===== config.mk =====
export PLATFORM = asap7
export DESIGN_NAME = apu_frame_sequencer
export DESIGN_NICKNAME = d
export VERILOG_FILES = /design/src/rtl/apu_pkg.sv /design/src/rtl/apu_tick_prescaler.sv /design/src/rtl/apu_frame_sequencer.sv
export SDC_FILE = /design/constraint.sdc
export NUM_CORES = 1
export LEC_CHECK = 0
export BUFFER_PORTS_ARGS = -buffer_cell BUFx4_ASAP7_75t_R
export CAP_MARGIN = 20
export CORE_MARGIN = 1
export CORE_UTILIZATION = 51
export CORNER = TC
export CTS_BUF_LIST = BUFx8_ASAP7_75t_R
export DETAILED_ROUTE_END_ITERATION = 16
export GPL_TIMING_DRIVEN = 0
export MAX_ROUTING_LAYER = M5
export PLACE_DENSITY = 0.71
export REMOVE_ABC_BUFFERS = 1
export SLEW_MARGIN = 20
export SYNTH_ARGS = -nofsm -noshare
export SYNTH_HDL_FRONTEND = slang
export SYNTH_SLANG_ARGS = --single-unit

===== constraint.sdc =====
# times in ps, capacitances in fF
create_clock -name clock -period 350 [get_ports clock]
set_input_delay 52.5 -clock clock [delete_from_list [all_inputs] [get_ports clock]]
set_output_delay 52.5 -clock clock [all_outputs]
set_load 10 [all_outputs]

===== src/rtl/apu_pkg.sv =====
// Shared frame-sequencer definitions: step type, strobe-mask table and named step constants.
package apu_pkg;

    localparam int FS_STEPS = 8;

    typedef logic [2:0] fs_step_t;

    localparam fs_step_t       FS_ENV_STEP    = 3'd7;
    localparam logic [7:0]     FS_SWEEP_STEPS = 8'b0100_0100;

    // Bits {env, sweep, len} per executed step; entry 7 is the leftmost element.
    localparam logic [FS_STEPS-1:0][2:0] FS_STRB_MASK = {
        3'b100,  // step 7
        3'b011,  // step 6
        3'b000,  // step 5
        3'b001,  // step 4
        3'b000,  // step 3
        3'b011,  // step 2
        3'b000,  // step 1
        3'b001   // step 0
    };

    function automatic logic [2:0] fs_strobe_mask(input fs_step_t s);
        return FS_STRB_MASK[s];
    endfunction

endpackage


===== src/rtl/apu_tick_prescaler.sv =====
// Produces the single-cycle 512 Hz step event, either from an internal DIV_COUNT
// prescaler or, with FS_EXT_DIV_EN defined, from falling edges of the timer DIV bit.
module apu_tick_prescaler #(
    parameter int DIV_COUNT = 32768
) (
    input  logic clock,
    input  logic reset,
    input  logic apu_en,
    input  logic div_bit,
    output logic step_event
);

`ifdef FS_EXT_DIV_EN
    // History flop follows div_bit even while disabled so enabling cannot fake an edge.
    logic div_q_p0;
    localparam int DIV_COUNT_UNUSED = DIV_COUNT;

    always_ff @(posedge clock) begin
        if (!reset) div_q_p0 <= 1'b0;
        else        div_q_p0 <= div_bit;
    end

    assign step_event = apu_en & div_q_p0 & ~div_bit;
`else
    localparam int                CNT_W = $clog2(DIV_COUNT);
    localparam logic [CNT_W-1:0]  TC    = CNT_W'(DIV_COUNT - 1);

    logic [CNT_W-1:0] cnt_p0;
    logic             tc_p0;
    logic             div_unused;

    assign div_unused = div_bit;
    assign tc_p0      = (cnt_p0 == TC);

    always_ff @(posedge clock) begin
        if (!reset || !apu_en) cnt_p0 <= '0;
        else if (tc_p0)        cnt_p0 <= '0;
        else                   cnt_p0 <= cnt_p0 + CNT_W'(1);
    end

    assign step_event = apu_en & tc_p0;
`endif

endmodule


===== src/rtl/apu_frame_sequencer.sv =====
// APU frame sequencer: 8-step counter emitting registered len/sweep/env/step strobes.
// Build option: define FS_EXT_DIV_EN to step from div_bit falling edges instead of DIV_COUNT.
module apu_frame_sequencer
    import apu_pkg::*;
#(
    parameter int DIV_COUNT = 32768,
    parameter int STEP_W    = 3
) (
    input  logic              clock,
    input  logic              reset,
    input  logic              apu_en,
    input  logic              div_bit,
    output logic [STEP_W-1:0] step,
    output logic              len_tick,
    output logic              sweep_tick,
    output logic              env_tick,
    output logic              step_tick
);

    logic     vld_p0;
    fs_step_t step_p0;
    logic [2:0] strb_p1;
    logic     vld_p1;

    apu_tick_prescaler #(
        .DIV_COUNT (DIV_COUNT)
    ) u_prescaler (
        .clock      (clock),
        .reset      (reset),
        .apu_en     (apu_en),
        .div_bit    (div_bit),
        .step_event (vld_p0)
    );

    // p0 -> p1: execute the current step and register its strobes
    always_ff @(posedge clock) begin
        if (!reset || !apu_en) begin
            step_p0 <= '0;
            strb_p1 <= '0;
            vld_p1  <= 1'b0;
        end else begin
            vld_p1  <= vld_p0;
            strb_p1 <= vld_p0 ? fs_strobe_mask(step_p0) : 3'b000;
            if (vld_p0) step_p0 <= step_p0 + 3'd1;
        end
    end

    assign step       = step_p0;
    assign len_tick   = strb_p1[0];
    assign sweep_tick = strb_p1[1];
    assign env_tick   = strb_p1[2];
    assign step_tick  = vld_p1;

endmodule


# After elaboration in Yosys (flattened, before gate mapping)
# Memory sizes are Yosys's and may differ from the RTL's. A register that Yosys moved wholly into a read port is not among the register bits.
# Cells that the tools add are included.
dict set report totals {
  reg_bits 19
  mem_bits_ro 24
  in_bits 4
  out_inout_bits 7
  wordCells 14
  mem_count 1
}
dict set report classes {
  n_addsub 2
  n_eq_ne 1
  bitwise_logic 2
  reduce_logical 5
}
# name words word_bits read_ports rd_clocked_by_memory_dff wr line_no
set memory_table {}
lappend memory_table {{(no name shown)} 8 3 1 1 0 apu_pkg.sv:24} ;# return FS_STRB_MASK[s];
# operator n
set ops {}
lappend ops {{$add 15x1->15 const B} 1}
lappend ops {{$eq 15x15->1 const B} 1}
lappend ops {{$reduce_or 2->1} 2}
lappend ops {{$add 3x1->3 const B} 1}
lappend ops {{$logic_not 1->1} 2}
lappend ops {{$and 1x1->1} 1}
lappend ops {{$logic_or 1x1->1} 1}
lappend ops {{$not 1->1} 1}

# Longest topological paths before layout
# Gate-level depths: netlist of the first run.
dict set report logic_depth {
  depth_word 4
  depth_mapped 5
  ltp_nobuf 4
}

# By module
# From an unflattened synthesis of the first run, not the netlist that was laid out.
dict set report hier_totals {
  cells_unflattened 94
  area_unflattened_um2 13.647
}
# mod n_inst cells_each area_each_um2 seq_area_each_um2
set by_module_without_submodules {}
lappend by_module_without_submodules {apu_tick_prescaler 1 64 9.667 4.374}
lappend by_module_without_submodules {apu_frame_sequencer 1 30 3.980 2.041}

# Least setup slack after synthesis of the first run
# Ideal clock, no wire load.
dict set report synth_timing {
  kind {reg-to-reg}
  start {reg u_prescaler.cnt_p0[0]}
  end {reg step_p0[2] (netlist: step[2])}
  setup_time_ps 6.8
  arrival_time_ps 263.4
  required_ps 343.2
  setup_slack_ps 79.9
  stages_incl_launch_ff 6
  n_path_buf 1
  synth_period_minus_slack_ps 270.1
  path_cell_list {DFFHQNx1 -> OR5x1 -> BUFx6f -> OR3x2 -> OR5x1 -> OA211x2}
}
dict set report synth_via {
  elab_chain_len 2
}
# element line_no
set synth_lines {}
lappend synth_lines {{from (decl)} apu_tick_prescaler.sv:28} ;# logic [CNT_W-1:0] cnt_p0;
lappend synth_lines {{from (signal assigned)} apu_tick_prescaler.sv:38} ;# else cnt_p0 <= cnt_p0 + CNT_W'(1);
lappend synth_lines {{$eq 15x15->1} apu_tick_prescaler.sv:33} ;# assign tc_p0 = (cnt_p0 == TC);
lappend synth_lines {{$and 1x1->1} apu_tick_prescaler.sv:41} ;# assign step_event = apu_en & tc_p0;
lappend synth_lines {{to (signal assigned)} apu_frame_sequencer.sv:44} ;# if (vld_p0) step_p0 <= step_p0 + 3'd1;
lappend synth_lines {{to (decl)} apu_frame_sequencer.sv:21} ;# fs_step_t step_p0;
# Every way passes these cells.
# A chain may end at the register's enable or synchronous reset.

# Worst setup path after layout of the first run
# Ends and elaborated chain as after synthesis.

==> results of run 1 <==
-- Yosys cell counts, types with 2 or more instances --
| cell type | count | area, µm² |
|---|---|---|
| AND2x2 | 6 | 0.525 |
| OR5x1 | 2 | 0.233 |
| AND3x1 | 11 | 0.962 |
| OAI21x1 | 6 | 0.700 |
| OR3x1 | 6 | 0.525 |
| DFFHQNx1 | 22 | 6.42 |
| BUFx6f | 2 | 0.292 |
| NOR2x1 | 2 | 0.175 |
| XOR2x2 | 2 | 0.321 |
| NAND2x1 | 7 | 0.612 |
| OR4x2 | 5 | 0.583 |
| INVx1 | 7 | 0.306 |
| OR2x2 | 2 | 0.175 |
| AOI21x1 | 2 | 0.233 |
-- registers in the layout (all words and copies together) (netlist names) --
register,flops
step_tick,1
step,3
u_prescaler.cnt_p0,15
strb_p1,3
-- power breakdown --
| part | total [mW] | internal [mW] | switching, mW |
|---|---|---|---|
| clock network | 0.0508 | 0.0293 | 0.0215 |
| logic | 0.00344 | 0.00172 | 0.00171 |
| registers | 0.0755 | 0.0751 | 0.000458 |
| total | 0.130 | 0.106 | 0.0237 |
-- per-layer routing --
metal,vias up,global-route usage
M5,0,0.0228
M7,-,-
M6,0,-
M2,442,0.108
M4,10,0.0149
M1,343,-
M3,30,0.0975
-- worst max-delay path: cells and delay by family (launching register included) --
kind               cells  cell delay [ps]
and+or+nand+nor        3              192
AOI/OAI and AO/OA      1               36
DFF                    1               67
-- worst paths after layout --
check	cells after the start	from	slack [ps]	to
setup / recovery	4	u_prescaler.cnt_p0[0]	49	step[2]
hold / removal	4	reset	52	u_prescaler.cnt_p0[14]
setup reg to reg	4	u_prescaler.cnt_p0[0]	49	step[2]
hold reg to reg	1	u_prescaler.cnt_p0[14]	53	u_prescaler.cnt_p0[14]
-- kinds of logic after synthesis --
family	count (synthesis)	share of synthesized area
AND/OR/NAND/NOR	46	0.325
flip-flops	22	0.475
AO/OA/AOI/OAI	12	0.109
buffers and inverters	11	0.0561
XOR/XNOR	3	0.0356
-- stage by stage --
step | power (mW) | area, µm² | setup WS, ps | hold WS (ps) | util
2_1_floorplan | 0.0803 | 13.1 | 66.6 | 50.5 | -
3_3_place_gp | 0.0814 | 15.1 | 55.2 | 52.8 | 0.612
3_5_place_dp | 0.0814 | 15.1 | 52.6 | 52.3 | 0.612
4_1_cts | 0.131 | 15.6 | 49.7 | 51.9 | 0.633
5_1_grt | 0.132 | 15.6 | 41.3 | 54.2 | 0.633
6_report | 0.130 | 15.6 | 49.0 | 51.9 | 0.633
-- area by class of cell --
class	instances	area share
sequential	22	0.411
multi-input combinational	61	0.406
tap	36	0.0672
timing repair buffer	9	0.0588
clock buffer	3	0.0336
inverter	8	0.0233
-- cell usage in the layout (no fill, tap or decap), types with 2 or more instances in the layout --
| cell | instances |
|---|---|
| OR4x2 | 5 |
| OAI21x1 | 6 |
| DFFHQNx1 | 22 |
| OR3x1 | 6 |
| NAND2x1 | 7 |
| BUFx4 | 9 |
| INVx1 | 7 |
| BUFx8 | 3 |
| NOR2x1 | 2 |
| OR2x2 | 2 |
| AOI21x1 | 2 |
| AND3x1 | 11 |
| AND2x2 | 6 |
| OR5x1 | 2 |
| XOR2x2 | 2 |
==> results.md, run 1 <==
* Port Buf Inserts at 9
* Startpoint Class: flop
* Ant diodes at 0
* Full die area at 51.1 µm²
* Clk Latency, worst-skew pair at 45 ps
* Share of cells above drive strength 1 at 0.330
* Largest net degree at the start of global routing at 12
* Vias at 825
* H-tree levels at 1
* Hpwl dp at 137 µm
* DR WL M3 at 91 µm
* Fillers at 142
* Max Used Layer: M5
* Outcome: completed
* First-pass GRT wire length at 331 µm
* CP Class: reg -> reg
* Final hold vios at 0
* Yosys cell types at 26
* Vias in the first global route at 787
* Crit-path max cell delay at 86 ps
* Cell Pwr Density at 8310 nW/µm²
* Core area at 24.7 µm²
* WP data arrival at 341 ps
* Primary FF master, synth: DFFHQNx1
* CP Cell Sequence: OR5x1 > OR3x2 > OR5x1 > OA211x2
* Non-Filler Instances at 139
* Max IR drop VDD at 4.01 mV
* GPL Wtd Cong at 0.499
* Iteration-0 DRC Markers at 39
* Fin. max-slew vios at 0
* Crit path max-delay cell type: OR5x1
* Clk slew on worst S/H paths at 15 ps
* Final net count at 109
* Tightest Pin Transition at 89.6 ps
* Final WL at 188 µm
* Postcts setup bufs at 0
* Root buffer cell: BUFx8
* Floorplan row count at 18
* P_leak at 14.1 nW
* Post-synthesis async set-or-reset flop share at 0
* Wl on M2 at 77 µm
* Critical Path Fanout Max at 10
* Hold buffer count at cts at 0
* RSZ-0062 raised after global routing: no
* Avg Cell Area, Syn at 0.144 µm²
* Min Tclk post-route at 301 ps
* Fin crit share at 0.860
* Setup tns final at 0 ps
* DRT Pass-1 Iters at 2
* GRT Overall Usage at 0.0648
* Register area share after synthesis at 0.475
* Most numerous cell on the critical path: OR5x1
* Max cap viols at 0
* Placed instance count at 136
* Yosys warns at 1
* HP Class: in -> reg
* Fmax at 3320 MHz
* Aggregate global routing overflow at 0
* Resize count post-CTS at 0
* Synthesis-to-layout area growth at 15.5%
* Vias/cell at 5.94
* Die X at 7.15 µm
* Worst slew margin at 0.720
* Seq. cell area at 6.42 µm²
* Clock Sinks at 22
* Post-synthesis cell area at 13.5 µm²
* IO Pins at 11
* Deepest clock path buffer count at 2
* Clock skew after layout at 1.81 ps
* M4 wire length at 11 µm
* Die height at 7.15 µm
* Routed len/inst at 1.35 µm
* CTS tree: built
* CTS Buf Count at 3
* Detail Route Antenna Nets at 0
* Worst Path Required at 390 ps
* Synth Register Bits at 22
* Final setup violation count at 0
* Multi-input logic area at 6.34 µm²
* CP endpoint kind: flop
* Syn Inst Count at 94
* DRC at 0
* Starting density of the core at 0.548
(Power assumes the default switching activity.)
==> inputs of run 2 (changes only) <==
- CTS_CLUSTER_DIAMETER: unset -> 20
- RECOVER_POWER: unset -> 50
- REMOVE_ABC_BUFFERS: 1 -> unset
==> results.md, run 2 (synthesis gave the netlist of run 1 again) <==
* Outcome: completed
* First-pass GRT wire length at 336 µm
* Non-Filler Instances at 143
* Max IR drop VDD at 6.97 mV
* P_leak at 14.3 nW
* Placed instance count at 139
* Iteration-0 DRC Markers at 28
* Die X at 7.15 µm
* R2r startpoint: u_prescaler.cnt_p0[0]
* Min Hold Slack at 52.2 ps
* WP data arrival at 336 ps
* CP Cell Sequence: OR5x1 > BUFx2 > OR3x1 > OR5x1 > OA211x2
* Min Tclk post-route at 296 ps
* Share of cells above drive strength 1 at 0.346
* Synthesis-to-layout area growth at 17.6%
* Cell Pwr Density at 8850 nW/µm²
* Fin crit share at 0.845
* Most numerous cell on the critical path: OR5x1
* DRT Pass-1 Iters at 2
* Full die area at 51.1 µm²
* Worst slew margin at 0.828
* RSZ-0062 raised after global routing: no
* Vias in the first global route at 830
* Worst hold path cell count at 4
* IO Pins at 11
* Reg2Reg Setup Slack at 54 ps
* Final net count at 112
* Fmax at 3380 MHz
* Final WL at 187 µm
* Largest net degree at the start of global routing at 13
* Max FFs per register at 15
* Starting density of the core at 0.548
* Detail Route Antenna Nets at 0
* Floorplan row count at 18
* Routed len/inst at 1.31 µm
* Worst Path Required at 390 ps
* Ant diodes at 0
* Most frequent cells in the layout: DFFHQNx1 (22), AND3x1 (11), BUFx2 (8)
* Final setup violation count at 0
* Startpoint Class: flop
* CP Class: reg -> reg
* GRT Overall Usage at 0.0659
* Postcts setup bufs at 0
* Setup tns final at 0 ps
* GPL Wtd Cong at 0.493
* Hpwl dp at 136 µm
* Die height at 7.15 µm
* M4 wire length at 11 µm
* Final hold vios at 0
* CTS Buf Count at 3
* Clock skew after layout at 2.19 ps
* DRC at 0
* Vias/cell at 5.93
* Hold Path Sink: u_prescaler.cnt_p0[14]
* CTS tree: built
* Wl on M2 at 78 µm
* Resize count post-CTS at 0
* Crit-path max cell delay at 68 ps
* Core area at 24.7 µm²
* Max cap viols at 0
* Tightest Pin Transition at 55.0 ps
* Deepest clock path buffer count at 2
* Final instance area at 15.9 µm²
* Clock Sinks at 22
* Clk Latency, worst-skew pair at 45 ps
* Clk slew on worst S/H paths at 16 ps
* Vias at 848
* Reg2reg path depth at 5
* Crit path max-delay cell type: DFFHQNx1
* Port Buf Inserts at 9
* HP Class: in -> reg
* Critical Path Fanout Max at 10
* Fin. max-slew vios at 0
* Syn Nets at 98
* Hold buffer count at cts at 0
* FF-to-FF End: step[2]
* Placed inst area at 15.5 µm²
* Root buffer cell: BUFx8
* CP endpoint kind: flop
* H-tree levels at 1
* Source of the worst hold timing path: reset
* DR WL M3 at 91 µm
* Aggregate global routing overflow at 0
* Commonest non-fill, non-tap cell in the layout: DFFHQNx1
* Biggest register: u_prescaler.cnt_p0
==> run 2: changes by cell type in the layout (fill, tap and decap cells not counted) <==
cell    previous run  this run
BUFx2              0         8
BUFx4              9         3
BUFx6f             0         1
BUFx8              3         4
OR3x1              6         7
OR3x2              1         0
==> run 2: layout make-up <==
type	instances	area [µm²]
Inverter	8	0.365
Sequential cell	22	6.42
Timing Repair Buffer	9	0.714
Buffer	3	0.321
Tap cell	36	1.05
Multi-Input combinational cell	61	6.33
Clock buffer	4	0.700
Fill cell	132	8.78
==> run 2: power breakdown <==
group | leakage [nW] | switching [mW] | internal (mW) | total (mW)
Sequential | 4.82 | 0.000486 | 0.0750 | 0.0755
Combinational | 8.51 | 0.00176 | 0.00198 | 0.00375
Clock | 0.955 | 0.0227 | 0.0387 | 0.0615
==> run 2: routing by layer <==
metal,track usage,share of wire,up-vias
M1,-,-,350
M2,0.113,0.42,452
M3,0.0981,0.49,36
M4,0.0149,0.059,10
M5,0.0211,0.032,0
M6,-,0,0
M7,-,0,-
==> run 2: metrics by stage <==
step                 util  setup WS [ps]  power [mW]
global route        0.644           45.1       0.143
global placement    0.628           72.1      0.0817
finish              0.644           54.4       0.141
floorplan               -           79.9      0.0806
CTS                 0.656           67.2       0.141
detailed placement  0.628           72.0      0.0816
==> run 2: how the worst max path moves through the flow <==
| stage | from | cells after the start | slack (ps) | end |
|---|---|---|---|---|
| 3_5_place_dp | u_prescaler.cnt_p0[0] | 5 | 72 | step[2] |
| 2_1_floorplan | u_prescaler.cnt_p0[0] | 5 | 80 | step[2] |
| 6_report | u_prescaler.cnt_p0[0] | 5 | 54 | step[2] |
| 3_3_place_gp | u_prescaler.cnt_p0[0] | 5 | 72 | step[2] |
| 5_1_grt | u_prescaler.cnt_p0[0] | 5 | 45 | step[2] |
| 4_1_cts | u_prescaler.cnt_p0[0] | 5 | 67 | step[2] |
==> run 2: worst max-delay path: cells and delay by family, from the launching register on <==
| family | cells | cell delay [ps] |
|---|---|---|
| AND/OR/NAND/NOR | 3 | 151 |
| buffers and inverters | 1 | 34 |
| AO/OA/AOI/OAI | 1 | 36 |
| flip-flops | 1 | 68 |
==> inputs of run 3 (changes only) <==
- ABC_AREA: unset -> 1
- clock period: 350 -> 310 ps (I/O delays scaled with it)
==> results.md, run 3 <==
* Syn Nets at 116
* GPL Wtd Cong at 0.494
* Primary FF master, synth: DFFHQNx1
* Synth cell count leaders: DFFHQNx1 (22), INVx1 (21), NOR2x1 (13)
* CTS Buf Count at 3
* Yosys top cell by area: DFFHQNx1
* Min Hold Slack at 29.1 ps
* Fin crit share at 0.894
* Crit path max-delay cell type: DFFHQNx1
* Fin. max-slew vios at 0
* Aggregate global routing overflow at 0
* Max FFs per register at 15
* Starting density of the core at 0.538
* Resize count post-CTS at 0
* Root buffer cell: BUFx8
* Final hold vios at 0
* HP Class: in -> reg
* Clk Latency, worst-skew pair at 45 ps
* Tightest Pin Transition at 91.4 ps
* DRC at 0
* Hold buffer count at cts at 0
* Min Tclk post-route at 277 ps
* Clock Sinks at 22
* Fillers at 149
* First-pass GRT wire length at 356 µm
* Worst Path Required at 343 ps
* Count leader, synth: DFFHQNx1
* Final WL at 202 µm
* Syn Inst Count at 112
* Port Buf Inserts at 9
* Full die area at 54.4 µm²
* DR WL M3 at 101 µm
* CP Class: reg -> reg
* Most frequent cells in the layout: DFFHQNx1 (22), INVx1 (21), NOR2x1 (14), AND2x2 (9), BUFx2 (8)
* Register area share after synthesis at 0.435
* CP Cell Sequence: NOR2x1 > NAND2x2 > NOR2x2 > NAND3x2 > BUFx3 > AND4x2
* Yosys top cell area share at 0.435
* Commonest non-fill, non-tap cell in the layout: DFFHQNx1
* Critical Path Fanout Max at 10
* Crit-path max cell delay at 60 ps
* DRT Pass-1 Iters at 2
* RSZ-0062 raised after global routing: no
* Cell Pwr Density at 8680 nW/µm²
* Vias in the first global route at 881
* Biggest register: u_prescaler.cnt_p0
* Max cap viols at 0
* Final setup violation count at 0
* Routed len/inst at 1.25 µm
* Outcome: completed
* M4 wire length at 15 µm
* Setup tns final at 0 ps
* Detail Route Antenna Nets at 0
* M4 Resource Use GR at 0.0184
* GR peak layer: M3
* Startpoint Class: flop
* GR Util M2 at 0.110
* Avg Cell Area, Syn at 0.132 µm²
* Yosys cell types at 24
* WP data arrival at 310 ps
* Clk slew on worst S/H paths at 15 ps
* Hpwl dp at 159 µm
* M3 Use GR at 0.114
* CP endpoint kind: flop
* Worst slew margin at 0.715
* Deepest clock path buffer count at 2
* Share of cells above drive strength 1 at 0.315
* Ranking of synthesized cells by area: DFFHQNx1 (43%), NOR2x1 (7.7%), INVx1 (6.2%)
* Post-synthesis async set-or-reset flop share at 0
* Synthesis-to-layout area growth at 15.5%
* P_leak at 14.6 nW
* H-tree levels at 1
* Ant diodes at 0
* Synth Register Bits at 22
* Final net count at 130
* GRT Overall Usage at 0.0696
* Core area at 27.4 µm²
* Fmax at 3610 MHz
* Vias/cell at 5.26
* Yosys warns at 1
* CTS tree: built
* Vias at 852
* Max IR drop VDD at 4.88 mV
* Floorplan row count at 19
* Die height at 7.38 µm
* Post-synthesis cell area at 14.8 µm²
* Largest net degree at the start of global routing at 12
* Wl on M2 at 80 µm
* Clock skew after layout at 1.53 ps
* Postcts setup bufs at 0
* Iteration-0 DRC Markers at 11
* IO Pins at 11
* Die X at 7.38 µm
[run 3: changes by cell type after synthesis, moves of 5 or more]
cell / previous run / this run
INVx1: 7 / 21
NOR2x1: 2 / 13
AND3x1: 11 / 5
AND4x2: 0 / 5
OR3x1: 6 / 1
OR4x2: 5 / 0
[run 3: critical path: cells and delay by family (launching register included)]
| kind | cells | cell delay, ps |
|---|---|---|
| simple gates | 5 | 170 |
| flops | 1 | 60 |
| buf+inv | 1 | 33 |
[run 3: cells by family (layout without fill, tap and decap cells)]
| family | after synthesis | after routing | synth area share |
|---|---|---|---|
| simple gates | 48 | 48 | 0.339 |
| buf+inv | 23 | 35 | 0.0731 |
| flops | 22 | 22 | 0.435 |
| compound gates | 16 | 16 | 0.121 |
| xor+xnor | 3 | 3 | 0.0326 |
[run 3: layout make-up]
| type | count | area (µm²) | area share |
|---|---|---|---|
| well taps | 38 | 1.11 | 0.0650 |
| flip-flops and latches | 22 | 6.42 | 0.376 |
| inverters | 21 | 0.919 | 0.0539 |
| multi-input cells | 67 | 7.20 | 0.423 |
| clock buffers | 3 | 0.525 | 0.0308 |
| repair buffers | 9 | 0.714 | 0.0419 |
| plain buffers | 2 | 0.160 | 0.00941 |
[run 3: routing by layer]
metal,vias to the layer above,part of all wire
M1,374,-
M2,438,0.40
M3,32,0.50
M4,8,0.074
M5,0,0.025
M6,0,0
M7,-,0
[run 3: where the power goes]
| group | internal, mW | switching (mW) | leakage [nW] | total (mW) |
|---|---|---|---|---|
| sequential | 0.0847 | 0.000301 | 4.82 | 0.0850 |
| combinational | 0.00179 | 0.00290 | 9.07 | 0.00470 |
| clock | 0.0331 | 0.0251 | 0.716 | 0.0582 |
[run 3: final timing paths]
kind | start | end | cells after the start | slack [ps]
max reg2reg | u_prescaler.cnt_p0[0] | u_prescaler.cnt_p0[12] | 6 | 33
max | u_prescaler.cnt_p0[0] | u_prescaler.cnt_p0[12] | 6 | 33
min | reset | strb_p1[2] | 2 | 29
min reg2reg | u_prescaler.cnt_p0[14] | u_prescaler.cnt_p0[14] | 1 | 54
[run 3: stage by stage]
step	area, µm²	std cells	power (mW)	utilization	setup WS (ps)
5_1_grt	17.0	162	0.151	0.621	17.1
6_report	17.0	162	0.148	0.621	32.8
4_1_cts	17.3	162	0.149	0.631	44.7
3_5_place_dp	16.8	159	0.0926	0.612	40.8
2_1_floorplan	14.8	112	0.0912	-	59.2
3_3_place_gp	16.8	159	0.0925	0.612	44.5
